`src/rtl/cmp_search_pkg.sv`:
```
// Shared types and helpers for the successive-approximation search controller.
package cmp_search_pkg;

  localparam int CMP_N_DEFAULT = 32;

  typedef enum logic [1:0] {
    IDLE   = 2'd0,
    PROBE  = 2'd1,
    VERIFY = 2'd2,
    DONE   = 2'd3
  } cmp_state_e;

  // A trustworthy comparator raises exactly one of l/e/h.
  function automatic logic flags_onehot(input logic l, input logic e, input logic h);
    return (l ^ e ^ h) & ~(l & e & h);
  endfunction

endpackage

```
`src/rtl/cmp_search_ctrl_if.sv`:
```
// Compare-bus bundle between the search controller (master) and comparator/host side (slave).
interface cmp_search_ctrl_if
  import cmp_search_pkg::*;
#(
  parameter int N = CMP_N_DEFAULT
) ();

  logic         start;
  logic         l;
  logic         e;
  logic         h;
  logic [N-1:0] trial;
  logic [N-1:0] result;
  logic         busy;
  logic         done;
  logic         found;
  logic         err;

  modport master (
    input  start, l, e, h,
    output trial, result, busy, done, found, err
  );

  modport slave (
    output start, l, e, h,
    input  trial, result, busy, done, found, err
  );

endinterface

```
`src/rtl/cmp_search_ctrl_dp.sv`:
```
// Search datapath: bit index, working value, trial/result registers and status flags.
module cmp_search_ctrl_dp #(
  parameter int N = 32
) (
  input  logic         clk,
  input  logic         rst_n,
  input  logic         load_i,
  input  logic         step_i,
  input  logic         hit_i,
  input  logic         verify_i,
  input  logic         fault_i,
  input  logic         finish_i,
  input  logic         e_i,
  input  logic         h_i,
  output logic         last_o,
  output logic [N-1:0] trial_o,
  output logic [N-1:0] result_o,
  output logic         found_o,
  output logic         err_o,
  output logic         done_o
);

  localparam int IW = (N > 1) ? $clog2(N) : 1;
  localparam logic [IW-1:0] IDX_MSB = IW'(N - 1);

  logic [IW-1:0] idx_q, idx_d, idx_dec;
  logic [N-1:0]  trial_q, trial_d;
  logic [N-1:0]  work_q, work_d, work_upd;
  logic [N-1:0]  result_q, result_d;
  logic          found_q, found_d;
  logic          err_q, err_d;
  logic          done_q, done_d;

  assign idx_dec  = idx_q - IW'(1);
  // Bit k survives unless the trial overshot the target.
  assign work_upd = h_i ? work_q : (work_q | (N'(1) << idx_q));

  always_comb begin
    idx_d    = idx_q;
    trial_d  = trial_q;
    work_d   = work_q;
    result_d = result_q;
    found_d  = found_q;
    err_d    = err_q;
    done_d   = 1'b0;

    if (load_i) begin
      idx_d    = IDX_MSB;
      trial_d  = N'(1) << (N - 1);
      work_d   = '0;
      result_d = '0;
      found_d  = 1'b0;
      err_d    = 1'b0;
    end

    if (step_i) begin
      work_d = work_upd;
      if (hit_i || (idx_q == '0)) begin
        trial_d = work_upd;
      end else begin
        idx_d   = idx_dec;
        trial_d = work_upd | (N'(1) << idx_dec);
      end
    end

    if (hit_i) begin
      found_d = 1'b1;
    end

    if (verify_i) begin
      found_d = e_i;
    end

    if (fault_i) begin
      err_d   = 1'b1;
      found_d = 1'b0;
    end

    if (finish_i) begin
      done_d   = 1'b1;
      result_d = work_q;
    end
  end

  always_ff @(posedge clk or negedge rst_n) begin
    if (!rst_n) begin
      idx_q    <= '0;
      trial_q  <= '0;
      work_q   <= '0;
      result_q <= '0;
      found_q  <= 1'b0;
      err_q    <= 1'b0;
      done_q   <= 1'b0;
    end else begin
      idx_q    <= idx_d;
      trial_q  <= trial_d;
      work_q   <= work_d;
      result_q <= result_d;
      found_q  <= found_d;
      err_q    <= err_d;
      done_q   <= done_d;
    end
  end

  assign last_o   = (idx_q == '0);
  assign trial_o  = trial_q;
  assign result_o = result_q;
  assign found_o  = found_q;
  assign err_o    = err_q;
  assign done_o   = done_q;

endmodule

```
`src/rtl/cmp_search_ctrl.sv`:
```
// Successive-approximation search controller driving a magnitude comparator, MSB first.
// Define CMP_SEARCH_EARLY_EXIT_EN to stop probing as soon as the comparator reports equality.
//
// state  | meaning
// IDLE   | waiting for start
// PROBE  | one bit of the working value decided per cycle
// VERIFY | final trial equals working value; e confirms the match
// DONE   | latch result, raise done next cycle
module cmp_search_ctrl
  import cmp_search_pkg::*;
#(
  parameter int N = CMP_N_DEFAULT
) (
  input logic               clk,
  input logic               rst_n,
  cmp_search_ctrl_if.master bus
);

`ifdef CMP_SEARCH_EARLY_EXIT_EN
  localparam bit EARLY_EXIT = 1'b1;
`else
  localparam bit EARLY_EXIT = 1'b0;
`endif

  cmp_state_e state_q, state_d;

  logic flags_ok;
  logic last;
  logic load, step, hit, verify, fault, finish;
  logic busy;

  assign flags_ok = flags_onehot(bus.l, bus.e, bus.h);

  always_ff @(posedge clk or negedge rst_n) begin
    if (!rst_n) begin
      state_q <= IDLE;
    end else begin
      state_q <= state_d;
    end
  end

  always_comb begin
    state_d = state_q;
    case (state_q)
      IDLE: begin
        if (bus.start) begin
          state_d = PROBE;
        end
      end
      PROBE: begin
        if (!flags_ok || (EARLY_EXIT && bus.e)) begin
          state_d = DONE;
        end else if (last) begin
          state_d = VERIFY;
        end
      end
      VERIFY:  state_d = DONE;
      DONE:    state_d = IDLE;
      default: state_d = IDLE;
    endcase
  end

  always_comb begin
    load   = 1'b0;
    step   = 1'b0;
    hit    = 1'b0;
    verify = 1'b0;
    fault  = 1'b0;
    finish = 1'b0;
    busy   = 1'b0;
    case (state_q)
      IDLE: load = bus.start;
      PROBE: begin
        busy = 1'b1;
        if (flags_ok) begin
          step = 1'b1;
          hit  = EARLY_EXIT && bus.e;
        end else begin
          fault = 1'b1;
        end
      end
      VERIFY: begin
        busy = 1'b1;
        if (flags_ok) begin
          verify = 1'b1;
        end else begin
          fault = 1'b1;
        end
      end
      DONE:    finish = 1'b1;
      default: ;
    endcase
  end

  cmp_search_ctrl_dp #(
    .N (N)
  ) u_dp (
    .clk      (clk),
    .rst_n    (rst_n),
    .load_i   (load),
    .step_i   (step),
    .hit_i    (hit),
    .verify_i (verify),
    .fault_i  (fault),
    .finish_i (finish),
    .e_i      (bus.e),
    .h_i      (bus.h),
    .last_o   (last),
    .trial_o  (bus.trial),
    .result_o (bus.result),
    .found_o  (bus.found),
    .err_o    (bus.err),
    .done_o   (bus.done)
  );

  assign bus.busy = busy;

endmodule

```
`src/flat_wrapper.sv`:
```
// flat-port wrapper written by rule: the top's interface ports become plain ports
module cmp_search_ctrl_flat import cmp_search_pkg::*;
#(
  parameter int N = CMP_N_DEFAULT
)
  (clk, rst_n, bus_start, bus_l, bus_e, bus_h, bus_trial, bus_result, bus_busy, bus_done, bus_found, bus_err);
  cmp_search_ctrl_if #(.N(N)) bus_i ();
  input logic clk;
  input logic rst_n;
  input wire logic [$bits(bus_i.start)-1:0] bus_start;
  input wire logic [$bits(bus_i.l)-1:0] bus_l;
  input wire logic [$bits(bus_i.e)-1:0] bus_e;
  input wire logic [$bits(bus_i.h)-1:0] bus_h;
  output wire logic [$bits(bus_i.trial)-1:0] bus_trial;
  output wire logic [$bits(bus_i.result)-1:0] bus_result;
  output wire logic [$bits(bus_i.busy)-1:0] bus_busy;
  output wire logic [$bits(bus_i.done)-1:0] bus_done;
  output wire logic [$bits(bus_i.found)-1:0] bus_found;
  output wire logic [$bits(bus_i.err)-1:0] bus_err;
  assign bus_i.start = bus_start;
  assign bus_i.l = bus_l;
  assign bus_i.e = bus_e;
  assign bus_i.h = bus_h;
  assign bus_trial = bus_i.trial;
  assign bus_result = bus_i.result;
  assign bus_busy = bus_i.busy;
  assign bus_done = bus_i.done;
  assign bus_found = bus_i.found;
  assign bus_err = bus_i.err;
  cmp_search_ctrl #(.N(N)) u_core (.clk(clk), .rst_n(rst_n), .bus(bus_i));
endmodule
```
`config.mk`:
```
export PLATFORM = asap7
export DESIGN_NAME = cmp_search_ctrl_flat
export DESIGN_NICKNAME = d
export VERILOG_FILES = /design/src/rtl/cmp_search_pkg.sv /design/src/rtl/cmp_search_ctrl_if.sv /design/src/rtl/cmp_search_ctrl_dp.sv /design/src/rtl/cmp_search_ctrl.sv /design/src/flat_wrapper.sv
export SDC_FILE = /design/constraint.sdc
export NUM_CORES = 1
export LEC_CHECK = 0
export CAP_MARGIN = 0
export CORE_ASPECT_RATIO = 1.2
export CORE_MARGIN = 2
export CORE_UTILIZATION = 55
export CORNER = TC
export DETAILED_ROUTE_END_ITERATION = 8
export DONT_BUFFER_PORTS = 1
export PLACE_DENSITY_LB_ADDON = 0.05
export SYNTH_ARGS = -nofsm -noshare
export SYNTH_HDL_FRONTEND = slang
export SYNTH_SLANG_ARGS = --single-unit
```
`constraint.sdc`:
```
# times in ps, capacitances in fF
create_clock -name clk -period 350 [get_ports clk]
set_input_delay 35 -clock clk [delete_from_list [all_inputs] [get_ports clk]]
set_output_delay 35 -clock clk [all_outputs]
set_load 1 [all_outputs]
```
# == Word-level counts from Yosys, hierarchy flattened ==
# Cells that the tools add are included.
# totals
elab_cells,59
reg_bits,106
# op_classes
bitwise,8
n_eq_ne,5
shifts,2
n_addsub,1
n_mux,27
reduce_logical,8
# op_table
cell,n
2-to-1 mux 32 bit,7
OR 32 bit,2
"<< shifter 1 x 5 -> 32 bit, first input constant",2
2-to-1 mux 5 bit,3
2-to-1 mux 1 bit,13
one-hot mux 2 bit (4 select lines),1
2-to-1 mux 2 bit,3
nonzero test 2 bit,3
logical NOT 5 bit,1
"subtractor 5 x 1 -> 5 bit, second input constant",1
"== test 2 bit, second input constant",2
AND 1 bit,3
"inequality test 3 bit, second input constant",1
nonzero test 3 bit,1
"== test 2 x 1 -> 1 bit, second input constant",1
logical NOT 2 bit,1
"inequality test 2 bit, second input constant",1
AND reduction 2 bit,1
OR reduction 2 bit,1
bitwise XOR 1 bit,2
inverter 1 bit,1

# == Logic depth before layout (Yosys ltp) ==
# Gate-level depths: netlist of the first run.
# logic_depth
word_depth,8
mapped_depth,7
mapped_depth_nobuf,5

# == Modules after synthesis ==
# A second synthesis of the first run with hierarchy kept.
# hier_totals
hier_cells,526
area_unflattened_um2,77.143
# by_module_without_submodules
module,instances,cells_each,seq_area_each_um2,area_each_um2
cmp_search_ctrl_dp,1,499,39.424,73.891
cmp_search_ctrl,1,27,0.758,3.251

# == Worst setup path after synthesis of the first run ==
# OpenSTA, ideal clock, no wires.
# synth_timing
path_kind,reg-to-reg
from,register u_core.u_dp.idx_q[1]
to,register u_core.u_dp.trial_q[10] (netlist: u_core.u_dp.trial_o[10])
slack_ps,102.8
path_buffers,1
arrival_time_ps,222.0
synth_period_minus_slack_ps,247.2
setup_time_ps,25.2
stages_incl_launch_ff,6
path_cell_list,DFFASRHQNx1 BUFx2 OR4x1 OA21x2 OA21x2 OAI21x1
# synth_between
elab_chain_len,6
# synth_lines
element,line_no,text
start: declaration,cmp_search_ctrl_dp.sv:26,"logic [IW-1:0] idx_q, idx_d, idx_dec;"
start signal: assignment,cmp_search_ctrl_dp.sv:95,idx_q <= idx_d;
"parallel branches: the longest is 4 deep, another holds subtractor 5 x 1 -> 5 bit",-,
2-to-1 mux 32 bit (*),cmp_search_ctrl_dp.sv:58,if (hit_i || (idx_q == '0)) begin
2-to-1 mux 32 bit (*),cmp_search_ctrl_dp.sv:56,if (step_i) begin
end signal: assignment,cmp_search_ctrl_dp.sv:96,trial_q <= trial_d;
end: declaration,cmp_search_ctrl_dp.sv:27,"logic [N-1:0] trial_q, trial_d;"
# Every way passes the cells marked *.
# A chain may end at the register's enable or synchronous reset.

# == Final worst setup path of the first run ==
# layout_timing
from,register u_core.state_q[1]
to,register u_core.u_dp.trial_q[12] (netlist: u_core.u_dp.trial_o[12])
# layout_between
elab_chain_len,3
# layout_lines
element,line_no,text
start: declaration,cmp_search_ctrl.sv:25,"cmp_state_e state_q, state_d;"
start signal: assignment,cmp_search_ctrl.sv:38,state_q <= state_d;
== test 2 x 1 -> 1 bit or logical NOT 2 bit (tied branches),cmp_search_ctrl.sv:71,case (state_q)
2-to-1 mux 1 bit,cmp_search_ctrl.sv:71,
2-to-1 mux 32 bit or nonzero test 2 bit (tied branches),-,
# Several ways; a longest one is shown, not always the timed one.

==> results.yml, run 1 <==
run_status:
  outcome: "complete, but fails checks"
  violations: "negative hold slack"
timing:
  worstMarginPinSlew_ps: 312.4
  tns_ps: 0
  drv_slew: 0
  skew_ps: 5.461
  fin_crit_ps: 302.0
  timing.hold.ws_ps: -1.874
  finalHoldViolCount: 2
  relSlewSlack_pct: 2.388
  fmax_ghz: 3.312
  rsz0062_at_grt: "false"
  final.period_utilization_pct: 86.27
  setup_violations: 0
worst_setup_path:
  cp-end-kind: "flop"
  critical_path.startpoint: "u_core.state_q[1]"
  r2r-start: "u_core.state_q[1]"
  crit_fanout: 26
  cp.required_ps: 396
  rr_endpoint: "u_core.u_dp.trial_o[12]"
  cp-start-kind: "flop"
  cp.arrival_ps: 348
  regToRegSetupSlack_ps: 48
  ff2ff_path_depth: 5
  worst-setup-path-type: "flop to flop"
floorplan:
  num_rows: 46
  dieArea_um2: 246.5
  ios: 74
  die_w_um: 14.67
  die_h_um: 16.81
  core-area_um2: 131.5
  start_util_pct: 57.18
synthesis:
  syn-cell-area_um2: 75.16
  yosysSeqAreaShare_pct: 53.46
  yosysUniqueCellTypes: 33
  synth_xor_area_share_pct: 0.6596
  synth_compound_area_share_pct: 26.07
  synthCells: 473
  synth_comb_area_leader: "compound AO/OA/AOI/OAI gates"
  synth_simple_gate_area_share_pct: 10.92
  synth.avg_cell_area_um2: 0.1589
  synth-seq-cells: 106
  synth-adder-area-share_pct: 0
  ys.warnings.count: 1
placement:
  dpl_cell_area_um2: 80.64
  finalWeightedCongestion: 0.5775
  hpwl_mm: 1.100
  dp.cells: 644
  port_buffers: 0
detailed_routing:
  detail_route.vias_per_cell: 7.513
  wl_m3_um: 781
  drc: 0
  dr.first_iter.drc_count: 116
  wl_m2_um: 578
  dr_wl_m4_um: 185
  drtAntennaViolNets: 0
  firstDrtPassIters: 4
  wl_mm: 1.600
  vias: 5019
  wl_per_cell_um: 2.395
global_routing:
  first_global_vias: 4490
  grtUsageTotal_pct: 7.983
  grt_max_degree: 107
  grt-ovfl-total: 0
  grt_pass1_wl_mm: 2.541
clocking:
  cts_max_level: 3
  cts_buffers: 9
  clock_latency_ps: 67
  postCtsSetupRepairBufs: 0
  cts_root_buf: "BUFx4"
  clock-sinks: 106
  clk_pin_slew_worst_paths_ps: 29
  cts_max_path_buffers: 2
  cts_tree: "done"
cells_and_area:
  layout-area-overhead-vs-synth_pct: 10.30
  final_area_um2: 82.90
  antenna_cells: 0
  fin_cells: 668
  mostFrequentLayoutCells: "DFFASRHQNx1, TIEHIx1, INVx1, OAI22x1, AOI21x1"
  nNetsFinal: 579
  final_layout_size_suffix_gt1_share_pct: 16.32
  post-route-util_pct: 63.07
  fillCellCount: 714
pwr:
  ir_drop_mv: 3.975
  leakagePower_nw: 54.53
  pwr_density_cell_nw_per_um2: 10500
run:
  cap_viol_max_count: 0
worst_hold_path:
  min_path_type: "primary input to asynchronous set/reset pin"
where the power goes:
| group | internal (W) | switching, W | total, W |
|---|---|---|---|
| Clock | 0.0000667 | 0.000109 | 0.000176 |
| Sequential | 0.000289 | 0.0000413 | 0.000330 |
| Combinational | 0.000120 | 0.000244 | 0.000364 |
| Total | 0.000476 | 0.000394 | 0.000870 |
critical path: stages, from the launching register on:
cell         delay, ps
DFFASRHQNx1         89
NAND2x1             39
NOR2x1              51
BUFx6f              43
OR3x1               39
OAI21x1              9
layer usage:
layer / vias up / track usage (%) / part of all wire (%)
M3: 417 / 15.70 / 49
M4: 55 / 2.415 / 12
M5: 0 / 2.168 / 3.4
M2: 2841 / 18.74 / 36
M7: - / 0 / 0
M1: 1706 / - / -
M6: 0 / 0 / 0
synth_stat cells:
cell type | instances | area (um2)
AND4x1 | 2 | 0.2041
OA31x2 | 2 | 0.4374
BUFx4f | 1 | 0.1166
XNOR2x1 | 1 | 0.1750
AO221x1 | 2 | 0.2916
AOI21x1 | 33 | 3.849
AO21x1 | 4 | 0.3499
AND3x1 | 6 | 0.5249
OA211x2 | 3 | 0.3499
AOI22x1 | 1 | 0.1458
OR3x1 | 31 | 2.712
OA22x2 | 1 | 0.1458
DFFASRHQNx1 | 106 | 40.18
XNOR2x2 | 2 | 0.3208
BUFx3 | 12 | 1.050
NAND2x1 | 10 | 0.8748
OAI21x1 | 27 | 3.149
OR4x1 | 25 | 2.552
AO21x2 | 1 | 0.1021
AO22x1 | 8 | 1.050
INVx1 | 80 | 3.499
BUFx6f | 2 | 0.2916
AND2x4 | 1 | 0.1458
OA21x2 | 31 | 3.164
OR2x2 | 2 | 0.1750
OR2x6 | 1 | 0.1750
OAI22x1 | 35 | 5.103
BUFx2 | 23 | 1.677
NAND2x2 | 1 | 0.1458
AND2x2 | 3 | 0.2624
AO22x2 | 10 | 1.458
TIEHIx1 | 1 | 0.04374
NOR2x1 | 5 | 0.4374
through the flow:
step	setup WS, ps	total power, W
detailed placement	57.86	0.0006911
global placement	64.06	0.0006875
floorplan	102.8	0.0006619
finish	48.04	0.0008703
CTS	55.86	0.0008753
global route	35.87	0.0009069
registers in the layout (all words and copies together) (netlist names):
| signal | flops |
|---|---|
| u_core.u_dp.idx_q | 5 |
| u_core.u_dp.work_q | 32 |
| u_core.state_q | 2 |
| u_core.u_dp.err_o | 1 |
| u_core.u_dp.result_o | 32 |
| u_core.u_dp.found_o | 1 |
| u_core.u_dp.trial_o | 32 |
| u_core.u_dp.done_o | 1 |
how the worst max path moves through the flow:
stage | endpoint | slack [ps] | depth (start not counted)
after floorplan | u_core.u_dp.trial_o[10] | 103 | 5
after global placement | u_core.u_dp.trial_o[12] | 64 | 5
after detailed placement | u_core.u_dp.trial_o[17] | 58 | 5
after CTS | u_core.u_dp.trial_o[17] | 56 | 5
after global routing | u_core.u_dp.trial_o[10] | 36 | 5
final | u_core.u_dp.trial_o[12] | 48 | 5
cell families after synthesis:
| family | count (synthesis) |
|---|---|
| AO/OA/AOI/OAI | 158 |
| XOR/XNOR | 3 |
| buffers and inverters | 118 |
| flip-flops | 106 |
| other | 1 |
| AND/OR/NAND/NOR | 87 |
area by class of cell:
cell class	count	area (um2)	area share (%)
tie	106	4.636	5.593
clock buffer	12	1.268	1.530
sequential	106	40.18	48.47
tap	92	2.683	3.236
multi-input combinational	248	28.30	34.14
inverter	80	3.499	4.221
clock inverter	2	0.1604	0.1935
timing repair buffer	22	2.172	2.620
timing repair:
item / in CTS / in global routing
setup endpoints to repair: 0 / 0
hold buffers: 8 / 2
endpoints found under the hold margin: 123 / 7
(Power assumes the default switching activity.)
==> run 2: changes to the inputs <==
==> constraint.sdc (replaced) <==
# times in ps, capacitances in fF
create_clock -name clk -period 262 [get_ports clk]
set_input_delay 26.2 -clock clk [delete_from_list [all_inputs] [get_ports clk]]
set_output_delay 26.2 -clock clk [all_outputs]
set_load 1 [all_outputs]
==> results.yml, run 2 (synthesis gave the netlist of run 1 again) <==
global_routing:
  grt_pass1_wl_mm: 2.505
  grtUsageTotal_pct: 7.928
  grt-ovfl-total: 0
  grt_max_degree: 73
  first_global_vias: 4350
timing:
  setup_slack_ps: -1.268
  rsz0062_at_grt: "true"
  finalHoldViolCount: 0
  tns_ps: -1.675
  relSlewSlack_pct: 51.56
  drv_slew: 0
  final.period_utilization_pct: 100.5
  fin_crit_ps: 263.3
  setup_violations: 2
  worstMarginPinSlew_ps: 155.0
  skew_ps: 5.659
  fmax_ghz: 3.798
placement:
  finalWeightedCongestion: 0.5611
  dp.cells: 657
  hpwl_mm: 1.130
  dpl_cell_area_um2: 81.72
  port_buffers: 0
worst_setup_path:
  slowest_delay_ps: 86
  worst-setup-path-type: "flop to flop"
  worstPathCellList: "BUFx3, OR4x1, OA21x2, OA21x2, OAI21x1"
  cp_slowest_cell: "DFFASRHQNx1"
  cpMostUsedCell: "OA21x2"
  ff2ff_path_depth: 5
  crit_fanout: 7
  cp.arrival_ps: 309
  cp-end-kind: "flop"
  cp-start-kind: "flop"
  cp.required_ps: 308
cells_and_area:
  final_area_um2: 85.34
  final_layout_size_suffix_gt1_share_pct: 19.97
  layout-area-overhead-vs-synth_pct: 13.54
  fillCellCount: 671
  nNetsFinal: 602
  regArea_um2: 40.18
  mostFrequentLayoutCells: "DFFASRHQNx1, TIEHIx1, INVx1, OAI22x1, AOI21x1"
  antenna_cells: 0
  fin_cells: 693
  multiInputGateArea_um2: 28.40
run:
  cap_viol_max_count: 0
clocking:
  cts_root_buf: "BUFx4"
  cts_buffers: 9
  cts_max_path_buffers: 2
  clock_latency_ps: 68
  cts_max_level: 3
  clk_pin_slew_worst_paths_ps: 30
  cts_tree: "done"
  clock-sinks: 106
pwr:
  leakagePower_nw: 58.46
  finalPower_w: 0.001240
  ir_drop_mv: 7.260
  pwr_density_cell_nw_per_um2: 14530
floorplan:
  num_rows: 46
  die_h_um: 16.81
  dieArea_um2: 246.5
  core-area_um2: 131.5
  ios: 74
  start_util_pct: 57.18
  die_w_um: 14.67
detailed_routing:
  wl_m2_um: 558
  drc: 0
  firstDrtPassIters: 4
  dr.first_iter.drc_count: 138
  dr_wl_m4_um: 188
  top_layer_used: "M5"
  vias: 5075
  detail_route.vias_per_cell: 7.323
  wl_m3_um: 809
  wl_per_cell_um: 2.329
  drtAntennaViolNets: 0
  wl_mm: 1.614
worst_hold_path:
  min_path_type: "primary input to flop"
  hold_depth: 3
run_status:
  violations: "negative setup slack"
  outcome: "complete, but fails checks"
==> run 2: cell count changes in the layout (fill, tap and decap cells not counted), sizes merged <==
cell  change
INV       +2
BUF      +23
==> run 2: metrics by stage <==
step	worst slack (ps)	util, %	hold slack, ps
2_1_floorplan	14.78	-	5.037
3_3_place_gp	3.508	62.17	8.869
3_5_place_dp	1.674	62.17	7.836
4_1_cts	0.7566	64.47	0.6750
5_1_grt	-6.356	64.92	1.629
6_report	-1.268	64.92	5.018
==> run 2: critical path, delay by kind of cell (launching register included) <==
| kind | cells | cell delay [ps] |
|---|---|---|
| AOI/OAI and AO/OA | 3 | 71 |
| and+or+nand+nor | 1 | 50 |
| DFF | 1 | 86 |
| buffers and inverters | 1 | 35 |
==> run 2: cell type report <==
class	count	area share, %
repair buffers	45	4.733
flip-flops and latches	106	47.09
clock buffers	12	1.794
well taps	92	3.144
multi-input cells	248	33.28
tie cells	106	5.433
inverters	80	4.100
clock inverters	4	0.4271
==> run 2: final timing paths <==
| kind | endpoint | from | slack, ps |
|---|---|---|---|
| worst max-delay path | u_core.u_dp.trial_o[10] | u_core.u_dp.idx_q[1] | -1 |
| worst min-delay path | u_core.u_dp.err_o | bus_h | 5 |
| worst max register to register | u_core.u_dp.trial_o[10] | u_core.u_dp.idx_q[1] | -1 |
| worst min register to register | u_core.u_dp.result_o[19] | u_core.u_dp.result_o[19] | 56 |
| max in group asynchronous | u_core.u_dp.trial_o[30] | rst_n | 137 |
| min in group asynchronous | u_core.u_dp.trial_o[3] | rst_n | 13 |
==> run 2: layer usage <==
layer | vias to the layer above | global-route usage [%]
M1 | 1755 | -
M2 | 2889 | 18.58
M3 | 376 | 15.50
M4 | 55 | 2.721
M5 | 0 | 1.990
M6 | 0 | 0
M7 | - | 0
==> run 2: power by group <==
part           total [W]  switching (W)  internal (W)
Sequential      0.000430      0.0000447      0.000385
Combinational   0.000532       0.000344      0.000188
Clock           0.000278       0.000160      0.000118
Total            0.00124       0.000549      0.000692
==> run 2: repair_timing <==
action	4_1_cts	5_1_grt
hold endpoints to repair	141	7
hold buffers	12	3
setup buffers	1	3
setup endpoints to repair	1	40
gates cloned	1	0
pin swaps	2	6
==> run 3: changes to the inputs <==
--- a/config.mk
+++ b/config.mk
@@ -5,14 +5,16 @@
 export SDC_FILE = /design/constraint.sdc
 export NUM_CORES = 1
 export LEC_CHECK = 0
+export BUFFER_PORTS_ARGS = -buffer_cell BUFx4_ASAP7_75t_R
 export CAP_MARGIN = 0
 export CORE_ASPECT_RATIO = 1.2
 export CORE_MARGIN = 2
-export CORE_UTILIZATION = 55
+export CORE_UTILIZATION = 53
 export CORNER = TC
 export DETAILED_ROUTE_END_ITERATION = 8
-export DONT_BUFFER_PORTS = 1
 export PLACE_DENSITY_LB_ADDON = 0.05
 export SYNTH_ARGS = -nofsm -noshare
 export SYNTH_HDL_FRONTEND = slang
+export SYNTH_HIERARCHICAL = 1
+export SYNTH_MINIMUM_KEEP_SIZE = 0
 export SYNTH_SLANG_ARGS = --single-unit
==> results.yml, run 3 <==
cells_and_area:
  multiInputGateArea_um2: 29.20
  antenna_cells: 0
  post-route-util_pct: 67.90
  layout-area-overhead-vs-synth_pct: 24.44
  fin_cells: 827
  mostFrequentLayoutCells: "INVx1, DFFASRHQNx1, TIEHIx1, BUFx4, AO21x1"
  final_layout_size_suffix_gt1_share_pct: 31.33
  mostFrequentLayoutCell: "INVx1"
  regArea_um2: 40.18
  nNetsFinal: 732
  fillCellCount: 768
detailed_routing:
  detail_route.vias_per_cell: 6.975
  vias: 5768
  wl_m3_um: 908
  drc: 0
  dr_wl_m4_um: 192
  wl_mm: 1.775
  firstDrtPassIters: 4
  dr.first_iter.drc_count: 197
  wl_m2_um: 638
  wl_per_cell_um: 2.146
  drtAntennaViolNets: 0
timing:
  final.period_utilization_pct: 103.2
  finalHoldViolCount: 0
  timing.hold.ws_ps: 8.117
  setup_violations: 28
  drv_slew: 0
  setup_slack_ps: -8.420
  fmax_ghz: 3.698
  fin_crit_ps: 270.4
  rsz0062_at_grt: "true"
  skew_ps: 6.060
  relSlewSlack_pct: 65.45
  worstMarginPinSlew_ps: 110.6
floorplan:
  die_h_um: 17.22
  num_rows: 48
  dieArea_um2: 258.5
  ios: 74
  start_util_pct: 54.57
  core-area_um2: 141.4
  die_w_um: 15.01
synthesis:
  yosysSeqAreaShare_pct: 52.09
  yosysUniqueCellTypes: 38
  syn-cell-area_um2: 77.14
  yosysTopAreaCellShare_pct: 52.09
  synth_top_cells_by_area: "DFFASRHQNx1, INVx1, AO21x1, OAI21x1, AO222x2"
  synth.avg_cell_area_um2: 0.1467
  synth_flop_cell: "DFFASRHQNx1"
  synth-seq-cells: 106
  synth_top_cell_by_area: "DFFASRHQNx1"
  ys.warnings.count: 34
  synth.most_common_cell: "INVx1"
  synthTopCellsByCount: "INVx1, DFFASRHQNx1, AO21x1"
  async_flop_share_pct: 100.0
  synthCells: 526
worst_setup_path:
  cp.arrival_ps: 335
  r2r-start: "u_core/state_q[0]"
  worst-setup-path-type: "flop to flop"
  cp_top_family: "compound AO/OA/AOI/OAI gates"
  worstPathCellList: "INVx1, AND2x2, OA21x2, BUFx6f, NOR2x2, BUFx6f, AO222x2, AO21x2"
  crit_fanout: 14
  cp.required_ps: 326
  cpMostUsedCell: "BUFx6f"
  regToRegSetupSlack_ps: -8
  cp-end-kind: "flop"
  slowest_delay_ps: 66
  path_buf_inv: 3
  cp_slowest_cell: "DFFASRHQNx1"
  cp-start-kind: "flop"
  rr_endpoint: "u_core/u_dp/trial_o[24]"
  ff2ff_path_depth: 8
  critical_path.startpoint: "u_core/state_q[0]"
clocking:
  cts_max_path_buffers: 2
  cts_buffers: 9
  cts_tree: "done"
  clock_latency_ps: 69
  cts_root_buf: "BUFx4"
  clk_pin_slew_worst_paths_ps: 33
  clock-sinks: 106
  cts_max_level: 3
run_status:
  outcome: "complete, but fails checks"
  violations: "negative setup slack"
global_routing:
  grt_max_degree: 46
  first_global_vias: 5012
  grtUsageTotal_pct: 8.115
  grt_pass1_wl_mm: 2.738
  grt-ovfl-total: 0
pwr:
  ir_drop_mv: 7.913
  leakagePower_nw: 81.20
  finalPower_w: 0.001272
  pwr_density_cell_nw_per_um2: 13250
placement:
  dp_worst_setup_slack_ps: -4.849
  dp.cells: 804
  port_buffers: 73
  finalWeightedCongestion: 0.5884
  hpwl_mm: 1.344
run:
  cap_viol_max_count: 0
worst_hold_path:
  min_path_type: "primary input to asynchronous set/reset pin"
[run 3: cell count changes after synthesis, sizes merged, moves of 9 or more]
cell	delta
AND2	+11
AND3	+10
AO21	+52
AO22	-11
AO222	+20
AOI21	-32
INV	+38
NAND2	-9
OAI22	-34
OR4	-23
[run 3: power breakdown]
part / total [W] / internal [W] / switching (W)
logic: 0.000561 / 0.000248 / 0.000313
registers: 0.000422 / 0.000383 / 0.0000384
clock network: 0.000289 / 0.000121 / 0.000168
total: 0.00127 / 0.000752 / 0.000519
[run 3: cell type report]
type	count	area share, %
Sequential cell	106	41.86
Multi-Input combinational cell	266	30.42
Timing Repair Buffer	116	12.18
Inverter	118	5.377
Tie cell	109	4.967
Tap cell	96	2.916
Clock buffer	12	1.595
Clock inverter	4	0.6835
[run 3: worst max path at each step]
| stage | depth (start not counted) | slack (ps) | endpoint |
|---|---|---|---|
| floorplan | 8 | -14 | u_core/u_dp/trial_o[23] |
| global placement | 8 | -2 | u_core/u_dp/trial_o[24] |
| detailed placement | 8 | -5 | u_core/u_dp/trial_o[22] |
| CTS | 8 | -5 | u_core/u_dp/trial_o[9] |
| global route | 8 | -14 | u_core/u_dp/trial_o[9] |
| finish | 8 | -8 | u_core/u_dp/trial_o[24] |
[run 3: through the flow]
stage | setup TNS, ps | cell area, um2
3_5_place_dp | -41.19 | 93.12
3_3_place_gp | -5.476 | 93.12
6_report | -131.9 | 95.99
5_1_grt | -339.5 | 95.99
4_1_cts | -65.85 | 95.60
2_1_floorplan | -388.3 | 82.26
[run 3: kinds of logic after synthesis]
family | count (synthesis) | share of synthesized area [%]
and+or+nand+nor | 93 | 11.21
other | 3 | 0.1701
DFF | 106 | 52.09
buffers and inverters | 151 | 10.28
xor gates and xnor gates | 4 | 0.8694
AOI/OAI and AO/OA | 169 | 25.38
[run 3: per-layer routing]
| layer | vias to the layer above | part of all wire, % | global-route usage (%) |
|---|---|---|---|
| M7 | - | 0 | 0 |
| M6 | 0 | 0 | 0 |
| M5 | 0 | 2.0 | 1.628 |
| M4 | 47 | 11 | 2.258 |
| M3 | 450 | 51 | 16.61 |
| M2 | 3218 | 36 | 19.00 |
| M1 | 2053 | - | - |
[run 3: worst reg2reg max path: stages (launching register included)]
cell,delay [ps]
DFFASRHQNx1,66
INVx1,16
AND2x2,22
OA21x2,28
BUFx6f,22
NOR2x2,14
BUFx6f,26
AO222x2,46
AO21x2,26
[run 3: timing repair]
item | 4_1_cts | 5_1_grt
endpoints found under the setup margin | 19 | 43
hold buffers | 4 | 0
cloned | 0 | 2
hold endpoints to repair | 26 | 0
resized for setup | 0 | 4
setup buffers | 0 | 1
